==> config.mk <==
export PLATFORM = asap7
export DESIGN_NAME = otter_mem_arb_flat
export DESIGN_NICKNAME = d
export VERILOG_FILES = /design/src/rtl/otter_mem_arb_if.sv /design/src/rtl/otter_mem_arb.sv /design/src/flat_wrapper.sv
export SDC_FILE = /design/constraint.sdc
export NUM_CORES = 1
export LEC_CHECK = 0
export BUFFER_PORTS_ARGS = -buffer_cell BUFx2_ASAP7_75t_R
export CORE_MARGIN = 2.5
export CORE_UTILIZATION = 53
export CORNER = TC
export CTS_CLUSTER_SIZE = 8
export DETAILED_ROUTE_END_ITERATION = 12
export PLACE_DENSITY_LB_ADDON = 0.2
export SLEW_MARGIN = 20
export SYNTH_ARGS = -nofsm -noshare
export SYNTH_HDL_FRONTEND = slang
export SYNTH_SLANG_ARGS = --single-unit
==> constraint.sdc <==
# times in ps, capacitances in fF
create_clock -name clk -period 745 [get_ports clk]
set_input_delay 149 -clock clk [delete_from_list [all_inputs] [get_ports clk]]
set_output_delay 149 -clock clk [all_outputs]
set_load 2 [all_outputs]
==> src/rtl/otter_mem_arb_if.sv <==
// ============================================================================
//  Module   : otter_mem_arb_if
//  Brief    : Bus bundle for the OTTER memory arbiter. It carries both requester
//             ports and the shared memory port.
//  Revision : 1.0 - initial release
// ============================================================================
`default_nettype none

interface otter_mem_arb_if #(
  parameter int ADDR_W = 32
);
  // Port 1: instruction fetch (read-only)
  logic              req1;
  logic [ADDR_W-1:0] addr1;
  logic [31:0]       rdata1;
  logic              ack1;
  logic              err1;

  // Port 2: data (read/write)
  logic              req2;
  logic              we2;
  logic [ADDR_W-1:0] addr2;
  logic [31:0]       wdata2;
  logic [3:0]        be2;
  logic [31:0]       rdata2;
  logic              ack2;
  logic              err2;

  // Shared memory port
  logic              mem_req;
  logic              mem_we;
  logic [ADDR_W-1:0] mem_addr;
  logic [31:0]       mem_wdata;
  logic [3:0]        mem_be;
  logic [31:0]       mem_rdata;
  logic              mem_ready;

  // Requesters and memory side (drives requests and memory responses)
  modport master (
    output req1, addr1, req2, we2, addr2, wdata2, be2, mem_rdata, mem_ready,
    input  rdata1, ack1, err1, rdata2, ack2, err2,
           mem_req, mem_we, mem_addr, mem_wdata, mem_be
  );

  // Arbiter side
  modport slave (
    input  req1, addr1, req2, we2, addr2, wdata2, be2, mem_rdata, mem_ready,
    output rdata1, ack1, err1, rdata2, ack2, err2,
           mem_req, mem_we, mem_addr, mem_wdata, mem_be
  );
endinterface

`default_nettype wire

==> src/rtl/otter_mem_arb.sv <==
// ============================================================================
//  Module   : otter_mem_arb
//  Brief    : Two-port memory arbiter. Port 2 (data) normally has priority.
//             Port 1 (fetch) is guaranteed a grant after STARVE_MAX
//             consecutive port-2 wins. Each access is bounded by TIMEOUT_CYC.
//  Revision : 1.0 - initial release
// ============================================================================
`default_nettype none

module otter_mem_arb #(
  parameter int ADDR_W      = 32,
  parameter int TIMEOUT_CYC = 16,
  parameter int STARVE_MAX  = 4
) (
  input  logic            clk,
  input  logic            rst_n,
  otter_mem_arb_if.slave  bus
);

  localparam logic [1:0] ST_IDLE = 2'd0;
  localparam logic [1:0] ST_GNT1 = 2'd1;
  localparam logic [1:0] ST_GNT2 = 2'd2;
  localparam logic [1:0] ST_DONE = 2'd3;

  // The wait count reaching this value means the current cycle is the last allowed one
  localparam logic [7:0] WAIT_LAST  = 8'(TIMEOUT_CYC - 1);
  localparam logic [3:0] STARVE_LIM = 4'(STARVE_MAX);

  logic [1:0]        state_q,     state_d;
  logic [3:0]        starve_q,    starve_d;
  logic [7:0]        wait_q,      wait_d;
  logic              mem_req_q,   mem_req_d;
  logic              mem_we_q,    mem_we_d;
  logic [ADDR_W-1:0] mem_addr_q,  mem_addr_d;
  logic [31:0]       mem_wdata_q, mem_wdata_d;
  logic [3:0]        mem_be_q,    mem_be_d;
  logic [31:0]       rdata1_q,    rdata1_d;
  logic [31:0]       rdata2_q,    rdata2_d;
  logic              ack1_q,      ack1_d;
  logic              ack2_q,      ack2_d;
  logic              err1_q,      err1_d;
  logic              err2_q,      err2_d;
  logic              pick_port1;

  // Next-state logic: grant decision, memory handshake, timeout and completion
  always_comb begin
    state_d     = state_q;
    starve_d    = starve_q;
    wait_d      = wait_q;
    mem_req_d   = mem_req_q;
    mem_we_d    = mem_we_q;
    mem_addr_d  = mem_addr_q;
    mem_wdata_d = mem_wdata_q;
    mem_be_d    = mem_be_q;
    rdata1_d    = rdata1_q;
    rdata2_d    = rdata2_q;
    ack1_d      = 1'b0;
    ack2_d      = 1'b0;
    err1_d      = 1'b0;
    err2_d      = 1'b0;
    pick_port1  = 1'b0;

    case (state_q)
      ST_IDLE: begin
        if (bus.req1 || bus.req2) begin
          // Port 2 wins a tie unless port 1 has been passed over STARVE_MAX times
          pick_port1 = bus.req1 && (!bus.req2 || (starve_q == STARVE_LIM));
          wait_d     = 8'd0;
          mem_req_d  = 1'b1;
          if (pick_port1) begin
            state_d     = ST_GNT1;
            starve_d    = 4'd0;
            mem_we_d    = 1'b0;
            mem_addr_d  = bus.addr1;
            mem_wdata_d = 32'h0;
            mem_be_d    = 4'hF;
          end else begin
            state_d     = ST_GNT2;
            if (bus.req1) begin
              starve_d = (starve_q == STARVE_LIM) ? STARVE_LIM : starve_q + 4'd1;
            end else begin
              starve_d = 4'd0;
            end
            mem_we_d    = bus.we2;
            mem_addr_d  = bus.addr2;
            mem_wdata_d = bus.wdata2;
            mem_be_d    = bus.be2;
          end
        end
      end

      ST_GNT1, ST_GNT2: begin
        if (bus.mem_ready) begin
          state_d   = ST_DONE;
          mem_req_d = 1'b0;
          if (state_q == ST_GNT1) begin
            ack1_d   = 1'b1;
            rdata1_d = bus.mem_rdata;
          end else begin
            ack2_d = 1'b1;
            if (!mem_we_q) begin
              rdata2_d = bus.mem_rdata;
            end
          end
        end else if (wait_q == WAIT_LAST) begin
          state_d   = ST_DONE;
          mem_req_d = 1'b0;
          if (state_q == ST_GNT1) begin
            ack1_d   = 1'b1;
            err1_d   = 1'b1;
            rdata1_d = 32'h0;
          end else begin
            ack2_d   = 1'b1;
            err2_d   = 1'b1;
            rdata2_d = 32'h0;
          end
        end else begin
          wait_d = wait_q + 8'd1;
        end
      end

      default: begin
        // DONE: one-cycle completion slot, requests and mem_ready ignored
        state_d = ST_IDLE;
      end
    endcase
  end

  // State registers with asynchronous reset that aborts any access in flight
  always_ff @(posedge clk or negedge rst_n) begin
    if (!rst_n) begin
      state_q     <= ST_IDLE;
      starve_q    <= 4'd0;
      wait_q      <= 8'd0;
      mem_req_q   <= 1'b0;
      mem_we_q    <= 1'b0;
      mem_addr_q  <= '0;
      mem_wdata_q <= 32'h0;
      mem_be_q    <= 4'h0;
      rdata1_q    <= 32'h0;
      rdata2_q    <= 32'h0;
      ack1_q      <= 1'b0;
      ack2_q      <= 1'b0;
      err1_q      <= 1'b0;
      err2_q      <= 1'b0;
    end else begin
      state_q     <= state_d;
      starve_q    <= starve_d;
      wait_q      <= wait_d;
      mem_req_q   <= mem_req_d;
      mem_we_q    <= mem_we_d;
      mem_addr_q  <= mem_addr_d;
      mem_wdata_q <= mem_wdata_d;
      mem_be_q    <= mem_be_d;
      rdata1_q    <= rdata1_d;
      rdata2_q    <= rdata2_d;
      ack1_q      <= ack1_d;
      ack2_q      <= ack2_d;
      err1_q      <= err1_d;
      err2_q      <= err2_d;
    end
  end

  assign bus.mem_req   = mem_req_q;
  assign bus.mem_we    = mem_we_q;
  assign bus.mem_addr  = mem_addr_q;
  assign bus.mem_wdata = mem_wdata_q;
  assign bus.mem_be    = mem_be_q;
  assign bus.rdata1    = rdata1_q;
  assign bus.rdata2    = rdata2_q;
  assign bus.ack1      = ack1_q;
  assign bus.ack2      = ack2_q;
  assign bus.err1      = err1_q;
  assign bus.err2      = err2_q;

endmodule

`default_nettype wire

==> src/flat_wrapper.sv <==
// flat-port wrapper written by rule: the top's interface ports become plain ports
module otter_mem_arb_flat 
#(
  parameter int ADDR_W      = 32,
  parameter int TIMEOUT_CYC = 16,
  parameter int STARVE_MAX  = 4
)
  (clk, rst_n, bus_req1, bus_addr1, bus_req2, bus_we2, bus_addr2, bus_wdata2, bus_be2, bus_mem_rdata, bus_mem_ready, bus_rdata1, bus_ack1, bus_err1, bus_rdata2, bus_ack2, bus_err2, bus_mem_req, bus_mem_we, bus_mem_addr, bus_mem_wdata, bus_mem_be);
  otter_mem_arb_if #(.ADDR_W(ADDR_W)) bus_i ();
  input  logic clk;
  input  logic rst_n;
  input wire logic [$bits(bus_i.req1)-1:0] bus_req1;
  input wire logic [$bits(bus_i.addr1)-1:0] bus_addr1;
  input wire logic [$bits(bus_i.req2)-1:0] bus_req2;
  input wire logic [$bits(bus_i.we2)-1:0] bus_we2;
  input wire logic [$bits(bus_i.addr2)-1:0] bus_addr2;
  input wire logic [$bits(bus_i.wdata2)-1:0] bus_wdata2;
  input wire logic [$bits(bus_i.be2)-1:0] bus_be2;
  input wire logic [$bits(bus_i.mem_rdata)-1:0] bus_mem_rdata;
  input wire logic [$bits(bus_i.mem_ready)-1:0] bus_mem_ready;
  output wire logic [$bits(bus_i.rdata1)-1:0] bus_rdata1;
  output wire logic [$bits(bus_i.ack1)-1:0] bus_ack1;
  output wire logic [$bits(bus_i.err1)-1:0] bus_err1;
  output wire logic [$bits(bus_i.rdata2)-1:0] bus_rdata2;
  output wire logic [$bits(bus_i.ack2)-1:0] bus_ack2;
  output wire logic [$bits(bus_i.err2)-1:0] bus_err2;
  output wire logic [$bits(bus_i.mem_req)-1:0] bus_mem_req;
  output wire logic [$bits(bus_i.mem_we)-1:0] bus_mem_we;
  output wire logic [$bits(bus_i.mem_addr)-1:0] bus_mem_addr;
  output wire logic [$bits(bus_i.mem_wdata)-1:0] bus_mem_wdata;
  output wire logic [$bits(bus_i.mem_be)-1:0] bus_mem_be;
  assign bus_i.req1 = bus_req1;
  assign bus_i.addr1 = bus_addr1;
  assign bus_i.req2 = bus_req2;
  assign bus_i.we2 = bus_we2;
  assign bus_i.addr2 = bus_addr2;
  assign bus_i.wdata2 = bus_wdata2;
  assign bus_i.be2 = bus_be2;
  assign bus_i.mem_rdata = bus_mem_rdata;
  assign bus_i.mem_ready = bus_mem_ready;
  assign bus_rdata1 = bus_i.rdata1;
  assign bus_ack1 = bus_i.ack1;
  assign bus_err1 = bus_i.err1;
  assign bus_rdata2 = bus_i.rdata2;
  assign bus_ack2 = bus_i.ack2;
  assign bus_err2 = bus_i.err2;
  assign bus_mem_req = bus_i.mem_req;
  assign bus_mem_we = bus_i.mem_we;
  assign bus_mem_addr = bus_i.mem_addr;
  assign bus_mem_wdata = bus_i.mem_wdata;
  assign bus_mem_be = bus_i.mem_be;
  otter_mem_arb #(.ADDR_W(ADDR_W), .TIMEOUT_CYC(TIMEOUT_CYC), .STARVE_MAX(STARVE_MAX)) u_core (.clk(clk), .rst_n(rst_n), .bus(bus_i));
endmodule
# --- Yosys cells after proc, flatten, opt, wreduce, memory -nomap -nowiden ---
# Index checks and enable logic that the tools add are counted.
totals:
  word_cells: 81
  ff_bits: 152
  input_bits: 138
  output_inout_bits: 138
classes:
  n_reduce_logical: 14
  n_eq_ne: 9
  addsub: 2
  muxes: 41
  n_bitwise: 1
op_table:
  columns: ["cell", "n"]
  rows:
  - ["$mux W32", 11]
  - ["$mux W8", 3]
  - ["$mux W1", 16]
  - ["$mux W4", 4]
  - ["$pmux W8 S2", 1]
  - ["$add A8 B1 Y8 const B", 1]
  - ["$eq A8 B4 Y1 const B", 1]
  - ["$mux W2", 4]
  - ["$reduce_and A4 Y1", 2]
  - ["$ne A2 B2 Y1 const B", 3]
  - ["$reduce_and A3 Y1", 2]
  - ["$add A4 B1 Y4 const B", 1]
  - ["$eq A4 B3 Y1 const B", 1]
  - ["$pmux W2 S2", 1]
  - ["$reduce_and A2 Y1", 2]
  - ["$reduce_bool A2 Y1", 2]
  - ["$ne A3 B2 Y1 const B", 1]
  - ["$eq A2 B1 Y1 const B", 1]
  - ["$eq A2 B2 Y1 const B", 1]
  - ["$logic_not A2 Y1", 1]
  - ["$logic_or A1 B1 Y1", 2]
  - ["$ne A2 B1 Y1 const B", 1]
  - ["$pmux W1 S2", 1]
  - ["$reduce_or A2 Y1", 1]
  - ["3 further kinds", 3]

# --- Logic depth before layout (Yosys ltp) ---
# Gate-level depths: netlist of run 1.
logic_depth:
  ltp_word: 6
  depth_mapped: 7
  depth_no_buf: 5

# --- Least setup slack after synthesis of run 1 ---
# Ideal clock, no wire load.
synth_path:
  path_type: "input to register"
  from: "in bus_req2"
  to: "reg u_core.mem_addr_q[10], in the netlist u_core.bus.mem_addr[10]"
  setup_time_ps: 8.5
  path_buffers: 2
  cell_stages: 6
  required_time_ps: 736.5
  path_slack_ps: 434.0
  t_arrival_ps: 302.5
  path_cell_list: "INVx1 -> OA21x2 -> BUFx2 -> BUFx2 -> OR3x1 -> OA211x2"
synth_between:
  elab_chain_cells: 4
  elab_cells_between_ends: 6
  classes_between: "mux: 1; reduce/logical: 5"
synth_lines:
  columns: ["element", "line_no", "text"]
  rows:
  - ["start: declaration", "flat_wrapper.sv:14", "input wire logic [$bits(bus_i.req2)-1:0] bus_req2;"]
  - ["$logic_not A1 Y1", "otter_mem_arb.sv:67", "pick_port1 = bus.req1 && (!bus.req2 || (starve_q == STARVE_LIM));"]
  - ["$logic_or A1 B1 Y1", "otter_mem_arb.sv:67", null]
  - ["$logic_and A1 B1 Y1", "otter_mem_arb.sv:67", null]
  - ["$mux W32", "otter_mem_arb.sv:70", "if (pick_port1) begin"]
  - ["end signal: assignment", "otter_mem_arb.sv:152", "mem_addr_q <= mem_addr_d;"]
  - ["end: declaration", "otter_mem_arb.sv:34", "logic [ADDR_W-1:0] mem_addr_q, mem_addr_d;"]
# Several ways; a longest one is shown, not always the timed one.
# A chain may end at the register's enable or synchronous reset.

# --- Worst setup path after layout of run 1 ---
layout_path:
  from: "reg u_core.state_q[0]"
  to: "reg u_core.rdata1_q[17], in the netlist u_core.bus.rdata1[17]"
layout_between:
  elab_chain_cells: 3
  elab_cells_between_ends: 4
  classes_between: "eq/ne: 2; reduce/logical: 2"
layout_lines:
  columns: ["element", "line_no", "text"]
  rows:
  - ["start: declaration", "otter_mem_arb.sv:29", "logic [1:0] state_q, state_d;"]
  - ["start signal: assignment", "otter_mem_arb.sv:147", "state_q <= state_d;"]
  - ["$eq A2 B1 Y1 or $eq A2 B2 Y1 (tied branches)", "otter_mem_arb.sv:63, otter_mem_arb.sv:96, otter_mem_arb.sv:108", null]
  - ["$reduce_or A2 Y1", "otter_mem_arb.sv:63", "case (state_q)"]
  - ["$reduce_and A3 Y1 (no line) *", null, null]
  - ["end signal: assignment", "otter_mem_arb.sv:155", "rdata1_q <= rdata1_d;"]
  - ["end: declaration", "otter_mem_arb.sv:37", "logic [31:0] rdata1_q, rdata1_d;"]
# Every way passes the cells marked *; elsewhere a longest branch is shown, timed or not.

==> results.cfg, run 1 <==
[finish]
final_area_sq_um = 131
seq_area_sq_um = 57.6
stdcell_count = 1180
nets = 1205
layout-drive-gt1-share_pct = 34.4
syn_to_final_growth_pct = 31.8
diodes = 0
n_fill_cell = 1013
multiInputGateArea_sq_um = 31.0

[yosys]
synth_cell_types = 28
synth-adder-area-share_pct = 0
synth_ff_type = DFFASRHQNx1
seq_area_frac_synth_pct = 57.9
async_reset_ff_share_pct = 100
synth_xor_area_share_pct = 0.484
synth_top_area_share_pct = 57.9
netlist_instances = 669
synthSimpleGateAreaFrac_pct = 12.4
synthTopCellsByArea = DFFASRHQNx1 (58%), AO32x1 (7.5%), INVx1 (6.8%), OR3x1 (6.4%), AO21x1 (3.9%)
synth_area_leader_cell = DFFASRHQNx1
yosys_warnings = 1
synth_compound_area_share_pct = 18.3
syn_avg_cell_area_sq_um = 0.149
syn-cell-area_sq_um = 99.5
synth_comb_area_leader = compound AO/OA/AOI/OAI gates
ys_ff_latch = 152

[route]
route.detailed.wl_per_inst_um = 2.33
dr_wl_m4_um = 542
wl_m2_um = 817
first_pass_iters = 4
dr_wl_m3_um = 1150
via_count = 8021
first_iter_violations = 266
routed_wl_um = 2740
via_per_inst = 6.80
ant_nets = 0
drc = 0

[critical_path]
end_kind = flop
crit_fanout = 34
arrival_ps = 495
crit_start = u_core.state_q[0]$_DFFE_PN0P_
criticalPathCategory = reg2reg
worstPathRequired_ps = 806
start_kind = flop
r2r-start = u_core.state_q[0]$_DFFE_PN0P_

[pwr]
p_per_area_nw_per_um2 = 8910
cellInternalPower_uw = 739
p_switching_uw = 430
switching_share_pct = 36.8
p_total_uw = 1170
p_comb_share_pct = 45.2
p_seq_share_pct = 36.6
irDropWorstVdd_v = 0.00244
clock_power_share_pct = 18.2
p_leak_uw = 0.0842

[clock_tree]
cts-buffers-inserted = 17
cts_resized = 0
path_clk_slew_ps = 15
postCtsSetupRepairBufs = 0
cts_buffer_depth = 2
clkLatencyLatePin_ps = 82
htreeDepth = 4
root_buffer = BUFx4
cts_sinks = 152
cts_hold_buf = 0
tritoncts = built

[floorplan]
die_y_um = 18.7
io_pins = 276
die-area_sq_um = 350
initial_utilization_pct = 54.0
rows = 50
die_w_um = 18.7
core_sq_um = 184

[grt]
grt_max_degree = 84
overflow = 0
grt_pass1_vias = 7273
track_usage_pct = 9.16
grt_pass1_wl_um = 4020

[sta]
report.final.hold_viol_count = 0
final.setup_skew_ps = 4.84
timing.fmax_ghz = 2.30
period_share_pct = 58.3
maxSlewHeadroom_pct = 29.0
setup_tns_ps = 0
fin_ws_ps = 311
rsz0062_at_grt = no
setup_viol = 0
timing.final.crit_period_ps = 434
worst_pin_slew_ps = 227
slew_violations = 0

[place]
placed_cells = 1146
hpwlAfterDp_um = 2090
numPortBuffers = 275
dp_worst_setup_slack_ps = 298
placed_area_sq_um = 125
place_congestion = 0.546

[worst_hold_path]
worstHoldStart = u_core.bus.mem_req$_DFFE_PN0P_
hold_class = reg2reg

[outcome]
outcome = finished, final reports clean

[run]
maxCapViolCount = 0
[cells in the mapped netlist, types with 4 or more instances]
cell type,count
OAI21x1,7
AND3x1,38
BUFx2,50
INVx1,154
OR4x1,4
AO32x1,64
OA211x2,33
DFFASRHQNx1,152
OA21x2,12
OR3x1,73
AO21x1,44
AND2x2,6
NOR2x1,7
NAND2x1,4
[cell usage in the layout (no fill, tap or decap), types with 2 or more instances in the layout]
cell / count
BUFx3: 3
INVx4: 4
OR4x1: 4
OA21x2: 12
BUFx8: 2
AND4x1: 3
AO21x1: 44
INVx5: 4
NAND2x1: 4
AND2x2: 6
OR2x2: 2
BUFx4: 2
OA211x2: 33
OAI21x1: 7
OR3x1: 73
BUFx10: 16
BUFx2: 275
AOI21x1: 2
XNOR2x2: 2
INVx1: 154
AO32x1: 64
NOR2x1: 7
AND3x1: 38
INVx3: 2
DFFASRHQNx1: 152
TIEHIx1: 152
[final cells by class]
cell class | count | share of cell area (%)
flip-flops and latches | 152 | 43.9
multi-input cells | 309 | 23.7
repair buffers | 281 | 16.1
inverters | 154 | 5.14
tie cells | 152 | 5.07
clock buffers | 20 | 2.89
well taps | 100 | 2.22
clock inverters | 12 | 1.02
[cells by family after synthesis]
kind of cell,after synthesis
buffers and inverters,207
AOI/OAI and AO/OA,167
DFF,152
and+or+nand+nor,139
xor gates and xnor gates,3
other,1
[flip-flops by register name, summed over array words and instances (netlist names)]
signal,cells
u_core.bus.ack1,1
u_core.bus.ack2,1
u_core.bus.err1,1
u_core.bus.err2,1
u_core.bus.mem_addr,32
u_core.bus.mem_be,4
u_core.bus.mem_req,1
u_core.bus.mem_wdata,32
u_core.bus.mem_we,1
u_core.bus.rdata1,32
u_core.bus.rdata2,32
u_core.starve_q,4
u_core.state_q,2
u_core.wait_q,8
[path summary, 6_finish.rpt]
path	slack, ps	to	depth (start not counted)
min reg2reg	58	u_core.bus.mem_req$_DFFE_PN0P_	1
min in group asynchronous	82	u_core.bus.rdata1[9]$_DFFE_PN0P_	1
max	311	u_core.bus.rdata1[17]$_DFFE_PN0P_	3
max in group asynchronous	513	u_core.bus.rdata2[24]$_DFFE_PN0P_	2
max reg2reg	311	u_core.bus.rdata1[17]$_DFFE_PN0P_	3
min	58	u_core.bus.mem_req$_DFFE_PN0P_	1
[power by group through the flow]
stage,logic [uW],clock network [uW],registers [uW]
floorplan,377,0,424
global placement,523,0,432
detailed placement,527,0,434
CTS,528,213,429
global route,558,221,433
finish,528,212,428
[layer usage]
layer,global-route usage (%),vias to the layer above,share of wire [%]
M1,-,2917,-
M2,17.9,4243,30
M3,15.6,721,42
M4,7.39,140,20
M5,5.12,0,8.7
M6,0,0,0
M7,0,-,0
[per-stage QoR]
stage	hold WS [ps]	utilization [%]
after floorplan	55.3	-
after global placement	60.0	68.0
after detailed placement	59.2	68.0
after CTS	59.1	70.8
after global routing	59.9	71.1
final	58.4	71.1
[critical path, stage by stage (launching register included)]
cell and delay [ps]:
DFFASRHQNx1 90, NOR2x1 104, NAND2x1 150, AO32x1 57
Power figures use the tool's default switching activity.
==> run 2: changes to the inputs <==
--- a/config.mk
+++ b/config.mk
@@ -7,7 +7,7 @@
 export LEC_CHECK = 0
 export BUFFER_PORTS_ARGS = -buffer_cell BUFx2_ASAP7_75t_R
 export CORE_MARGIN = 2.5
-export CORE_UTILIZATION = 53
+export CORE_UTILIZATION = 51
 export CORNER = TC
 export CTS_CLUSTER_SIZE = 8
 export DETAILED_ROUTE_END_ITERATION = 12
==> constraint.sdc (replaced) <==
# times in ps, capacitances in fF
create_clock -name clk -period 430 [get_ports clk]
set_input_delay 86 -clock clk [delete_from_list [all_inputs] [get_ports clk]]
set_output_delay 86 -clock clk [all_outputs]
set_load 2 [all_outputs]
==> run 2 against run 1 <==
Compared with the run above:
- fmax up 31%
- flip-flop and latch count unchanged
- non-clock buffer count up 6
- critical path depth up 2
- first-iteration DRC count down 41%
- largest power group unchanged
- final area up 0.81%
==> results.cfg, run 2 (synthesis results as in run 1) <==
[grt]
track_usage_pct = 9.10
grt_pass1_vias = 7258
grt_pass1_wl_um = 4160
overflow = 0
grt_max_degree = 77

[clock_tree]
root_buffer = BUFx4
cts_sinks = 152
cts_resized = 0
clkLatencyLatePin_ps = 84
cts_buffer_depth = 2
tritoncts = built
cts-buffers-inserted = 17
postCtsSetupRepairBufs = 0
cts_hold_buf = 0
htreeDepth = 4
path_clk_slew_ps = 18

[outcome]
outcome = finished, final reports clean

[worst_hold_path]
worstHoldStart = bus_mem_rdata[28]
worstHoldEndpoint = u_core.bus.rdata2[28]$_DFFE_PN0P_
min_path_cells = 2
hold_class = in2reg

[pwr]
p_comb_share_pct = 45.0
p_leak_uw = 0.0846
clock_power_share_pct = 18.6
irDropWorstVdd_v = 0.00475
p_seq_share_pct = 36.5
p_per_area_nw_per_um2 = 15400
p_switching_uw = 754
cellInternalPower_uw = 1280
switching_share_pct = 37.1

[critical_path]
arrival_ps = 407
r2r_cells = 5
slowest_stage = DFFASRHQNx1
r2r_end = u_core.bus.rdata2[18]$_DFFE_PN0P_
crit_fanout = 34
start_kind = flop
max_stage_delay_ps = 83
path_cells = INVx1, AND2x2, INVx1, AO21x2, AO32x1
worstPathRequired_ps = 505
crit_family = compound AO/OA/AOI/OAI gates
end_kind = flop
criticalPathCategory = reg2reg
r2r-start = u_core.state_q[1]$_DFFE_PN0P_
cp_num_buf_inv = 2
reg2reg_slack_ps = 98
critical_path.most_common_cell = INVx1

[finish]
stdcell_count = 1186
final_common_cell = BUFx2
diodes = 0
layout_common_cells = BUFx2 (274), INVx1 (154), DFFASRHQNx1 (152), TIEHIx1 (152), OR3x1 (73)
layout-drive-gt1-share_pct = 34.7
final_area_sq_um = 132
nets = 1211
syn_to_final_growth_pct = 32.9

[floorplan]
core_sq_um = 187
die_w_um = 19.0
die-area_sq_um = 360
die_y_um = 19.0
rows = 50
initial_utilization_pct = 53.1
io_pins = 276

[place]
place_congestion = 0.553
hpwlAfterDp_um = 2140
placed_area_sq_um = 126
placed_cells = 1154
numPortBuffers = 275

[sta]
final.setup_skew_ps = 5.63
maxSlewHeadroom_pct = 39.3
timing.final.crit_period_ps = 332
setup_tns_ps = 0
setup_viol = 0
report.final.hold_viol_count = 0
worst_pin_slew_ps = 194
timing.fmax_ghz = 3.02
period_share_pct = 77.1
rsz0062_at_grt = no
slew_violations = 0

[route]
via_count = 8028
first_pass_iters = 4
via_per_inst = 6.77
drc = 0
routed_wl_um = 2790
first_iter_violations = 157
route.detailed.wl_per_inst_um = 2.35
ant_nets = 0

[run]
maxCapViolCount = 0
-- run 2: final cells by class --
type / count / area (sq um)
repair buffers: 287 / 21.4
multi-input cells: 309 / 31.0
inverters: 154 / 6.74
tie cells: 152 / 6.65
well taps: 100 / 2.92
fillers: 1014 / 55.1
flip-flops and latches: 152 / 57.6
clock inverters: 13 / 2.19
clock buffers: 19 / 3.72
-- run 2: how the worst max path moves through the flow --
stage / startpoint / to / depth (start not counted)
after floorplan: u_core.wait_q[2]$_DFFE_PN0P_ / u_core.bus.rdata2[0]$_DFFE_PN0P_ / 5
after global placement: u_core.state_q[1]$_DFFE_PN0P_ / u_core.bus.rdata2[24]$_DFFE_PN0P_ / 5
after detailed placement: u_core.state_q[1]$_DFFE_PN0P_ / u_core.bus.rdata2[18]$_DFFE_PN0P_ / 5
after CTS: u_core.state_q[1]$_DFFE_PN0P_ / u_core.bus.rdata2[19]$_DFFE_PN0P_ / 5
after global routing: u_core.state_q[1]$_DFFE_PN0P_ / u_core.bus.rdata2[18]$_DFFE_PN0P_ / 5
final: u_core.state_q[1]$_DFFE_PN0P_ / u_core.bus.rdata2[18]$_DFFE_PN0P_ / 5
-- run 2: layer usage --
metal  wire length (um)  share of wire [%]  GRT usage [%]  vias up
M1                    -                  -              -     2929
M2                  909                 33           18.4     4228
M3                 1100                 40           14.6      715
M4                  480                 17           6.69      156
M5                  294                 11           6.21        0
M6                    0                  0              0        0
M7                    0                  0              0        -
-- run 2: worst reg2reg max path: cells and delay by family (launching register included) --
| family | cells | stage delay [ps] |
|---|---|---|
| and+or+nand+nor | 1 | 63 |
| buffers and inverters | 2 | 55 |
| DFF | 1 | 83 |
| AOI/OAI and AO/OA | 2 | 124 |
-- run 2: per-stage QoR --
stage | util, % | power, uW | hold slack (ps) | worst slack [ps]
2_1_floorplan | - | 1390 | 55.3 | 149
3_3_place_gp | 67.4 | 1660 | 58.8 | 113
3_5_place_dp | 67.4 | 1670 | 58.3 | 106
4_1_cts | 70.6 | 2050 | 22.5 | 104
5_1_grt | 70.6 | 2110 | 19.8 | 89.0
6_report | 70.6 | 2030 | 24.5 | 98.4
-- run 2: power groups by stage --
stage	combinational [uW]	sequential, uW	clock, uW
2_1_floorplan	653	734	0
3_3_place_gp	916	747	0
3_5_place_dp	923	751	0
4_1_cts	925	743	381
5_1_grt	966	751	394
6_report	913	742	377
==> run 3: changes to the inputs <==
--- a/config.mk
+++ b/config.mk
@@ -5,9 +5,10 @@
 export SDC_FILE = /design/constraint.sdc
 export NUM_CORES = 1
 export LEC_CHECK = 0
+export ABC_AREA = 1
 export BUFFER_PORTS_ARGS = -buffer_cell BUFx2_ASAP7_75t_R
 export CORE_MARGIN = 2.5
-export CORE_UTILIZATION = 51
+export CORE_UTILIZATION = 53
 export CORNER = TC
 export CTS_CLUSTER_SIZE = 8
 export DETAILED_ROUTE_END_ITERATION = 12
==> constraint.sdc (replaced) <==
# times in ps, capacitances in fF
create_clock -name clk -period 310 [get_ports clk]
set_input_delay 62 -clock clk [delete_from_list [all_inputs] [get_ports clk]]
set_output_delay 62 -clock clk [all_outputs]
set_load 2 [all_outputs]
==> run 3 against run 2 <==
Compared with the run above:
- final cell count is 17% higher
- die area rose by 6.3%
- non-clock buffer count increased by 84
- routed wire length rose by 5.4%
- synthesized area increased by 13%
- fmax increased by 11%
- hold slack got worse by 20 ps
- sequential share of layout area fell by 5.6 points
- clock power grew 42%
- via count increased by 9.8%
- clock-buffer cell count shrank 1
==> results.cfg, run 3 <==
[clock_tree]
cts_sinks = 152
cts-buffers-inserted = 17
path_clk_slew_ps = 16
tritoncts = built
root_buffer = BUFx4
cts_buffer_depth = 2
htreeDepth = 4
clkLatencyLatePin_ps = 84

[critical_path]
end_kind = flop
crit_family = buffers and inverters
crit_fanout = 39
path_cells = NAND2x1, INVx2, AND2x4, INVx3, BUFx6f, AOI21x1, AOI22x1, BUFx2
criticalPathCategory = reg2reg
arrival_ps = 364
max_stage_delay_ps = 68
reg2reg_slack_ps = 12
slowest_stage = DFFASRHQNx1
start_kind = flop
cp_num_buf_inv = 4
worstPathRequired_ps = 375

[yosys]
synthTopCellsByArea = DFFASRHQNx1 (51%), OAI21x1 (8.4%), INVx1 (7.1%), AOI22x1 (4.8%), NAND2x1 (4.1%)
seq_area_frac_synth_pct = 51.3
synth_cell_types = 31
synth_top_area_share_pct = 51.3
syn-cell-area_sq_um = 112
synth_ff_type = DFFASRHQNx1
synth_area_leader_cell = DFFASRHQNx1
synth_top_cells_by_count = INVx1 (181), DFFASRHQNx1 (152), OAI21x1 (81)
netlist_instances = 778
ys_ff_latch = 152
yosys_warnings = 1
synth.most_common_cell = INVx1
syn_avg_cell_area_sq_um = 0.144
async_reset_ff_share_pct = 100

[grt]
grtUsagem3_pct = 16.9
grt_use_m4_pct = 6.30
gr-usage-m2_pct = 17.8
grt_max_degree = 72
grt_pass1_wl_um = 4550
grt_pass1_vias = 8354
overflow = 0
busiest_layer = M2
track_usage_pct = 9.18

[finish]
diodes = 0
layout_common_cells = BUFx2 (342), INVx1 (180), DFFASRHQNx1 (152), TIEHIx1 (152), OAI21x1 (81)
nets = 1405
final_common_cell = BUFx2
layout-drive-gt1-share_pct = 33.1
syn_to_final_growth_pct = 35.3
n_fill_cell = 1096
fin_util_pct = 73.3

[pwr]
p_leak_uw = 0.102
clock_power_share_pct = 17.5
p_switching_uw = 1250
irDropWorstVdd_v = 0.00675
switching_share_pct = 40.6
p_per_area_nw_per_um2 = 20200
p_seq_share_pct = 36.0
p_comb_share_pct = 46.6
cellInternalPower_uw = 1820

[route]
ant_nets = 0
routed_wl_um = 2940
first_iter_violations = 253
first_pass_iters = 4
via_count = 8812
route.detailed.wl_per_inst_um = 2.12
drc = 0
dr_wl_m3_um = 1330
dr_wl_m4_um = 452
via_per_inst = 6.36
wl_m2_um = 927

[sta]
timing.fmax_ghz = 3.35
timing.final.crit_period_ps = 298
setup_tns_ps = 0
rsz0062_at_grt = no
worst_pin_slew_ps = 131
report.final.hold_viol_count = 0
final.setup_skew_ps = 5.48
maxSlewHeadroom_pct = 59.1
setup_viol = 0
fin_ws_ps = 11.6
period_share_pct = 96.3
slew_violations = 0

[floorplan]
rows = 53
io_pins = 276
core_sq_um = 207
die_w_um = 19.6
initial_utilization_pct = 54.2
die_y_um = 19.6
die-area_sq_um = 382

[run]
maxCapViolCount = 0

[place]
dp_worst_setup_slack_ps = 22.7
numPortBuffers = 275
hpwlAfterDp_um = 2220
place_congestion = 0.538

[worst_hold_path]
hold_class = in2reg

[outcome]
outcome = finished, final reports clean
-- run 3: cell types whose count changed in the layout (fill, tap and decap cells not counted), moves of 32 or more --
| cell | previous run | this run |
|---|---|---|
| OAI21x1 | 7 | 81 |
| BUFx2 | 274 | 342 |
| AO32x1 | 64 | 0 |
| NAND2x1 | 4 | 53 |
| AO21x1 | 44 | 3 |
| OR3x1 | 73 | 35 |
| AOI22x1 | 1 | 37 |
| AOI21x1 | 2 | 37 |
| OA211x2 | 33 | 0 |
| AO22x1 | 1 | 33 |
-- run 3: power groups by stage --
stage / combinational [uW] / sequential, uW / clock, uW
3_3_place_gp: 1340 / 1120 / 0
5_1_grt: 1510 / 1120 / 562
4_1_cts: 1440 / 1110 / 543
6_report: 1430 / 1100 / 537
3_5_place_dp: 1350 / 1120 / 0
2_1_floorplan: 925 / 1090 / 0
-- run 3: stage by stage --
| stage | cell area [sq um] | instances | hold slack, ps | power (uW) |
|---|---|---|---|---|
| floorplan | 119 | 929 | 40.8 | 2020 |
| global placement | 141 | 1284 | 56.1 | 2450 |
| CTS | 152 | 1383 | 0.0247 | 3080 |
| finish | 152 | 1386 | 4.15 | 3070 |
| global route | 152 | 1386 | 0.0688 | 3190 |
| detailed placement | 141 | 1284 | 56.7 | 2470 |
-- run 3: layout make-up --
| cell class | count | area (sq um) | share of cell area, % |
|---|---|---|---|
| Sequential cell | 152 | 57.6 | 37.9 |
| Multi-Input combinational cell | 387 | 42.3 | 27.8 |
| Timing Repair Buffer | 371 | 28.4 | 18.7 |
| Inverter | 186 | 8.28 | 5.45 |
| Tie cell | 152 | 6.65 | 4.38 |
| Clock buffer | 18 | 3.57 | 2.35 |
| Tap cell | 106 | 3.09 | 2.03 |
| Clock inverter | 14 | 2.03 | 1.33 |
-- run 3: cell families (layout without fill, tap and decap cells) --
group,after synthesis,count (layout),share of synthesized area [%]
buffers and inverters,238,589,10.9
AOI/OAI and AO/OA,196,196,21.8
and+or+nand+nor,188,188,15.5
DFF,152,152,51.3
xor gates and xnor gates,3,3,0.429
other,1,152,0.0390
-- run 3: per-layer routing --
| layer | vias up | part of all wire (%) |
|---|---|---|
| M7 | - | 0 |
| M6 | 0 | 0 |
| M5 | 0 | 8.0 |
| M4 | 175 | 15 |
| M3 | 645 | 45 |
| M2 | 4651 | 32 |
| M1 | 3341 | - |
-- run 3: repair_timing --
item | CTS | global route
endpoints found under the hold margin | 71 | 1
endpoints found under the setup margin | 0 | 7
hold buffers | 67 | 1
resized for setup | 0 | 0
setup buffers | 0 | 2
-- run 3: path summary, 6_finish.rpt --
kind / start / to / depth (start not counted)
setup / recovery: u_core.state_q[0]$_DFFE_PN0P_ / u_core.bus.mem_addr[29]$_DFFE_PN0P_ / 8
hold / removal: bus_addr2[11] / u_core.bus.mem_addr[11]$_DFFE_PN0P_ / 3
setup reg to reg: u_core.state_q[0]$_DFFE_PN0P_ / u_core.bus.mem_addr[29]$_DFFE_PN0P_ / 8
hold reg to reg: u_core.bus.rdata1[11]$_DFFE_PN0P_ / u_core.bus.rdata1[11]$_DFFE_PN0P_ / 1
max in group asynchronous: rst_n / u_core.starve_q[1]$_DFFE_PN0P_ / 3
min in group asynchronous: rst_n / u_core.bus.rdata1[6]$_DFFE_PN0P_ / 2
-- run 3: worst min-delay path: stages --
cell,delay (ps)
BUFx2,16
AOI21x1,13
AOI22x1,10
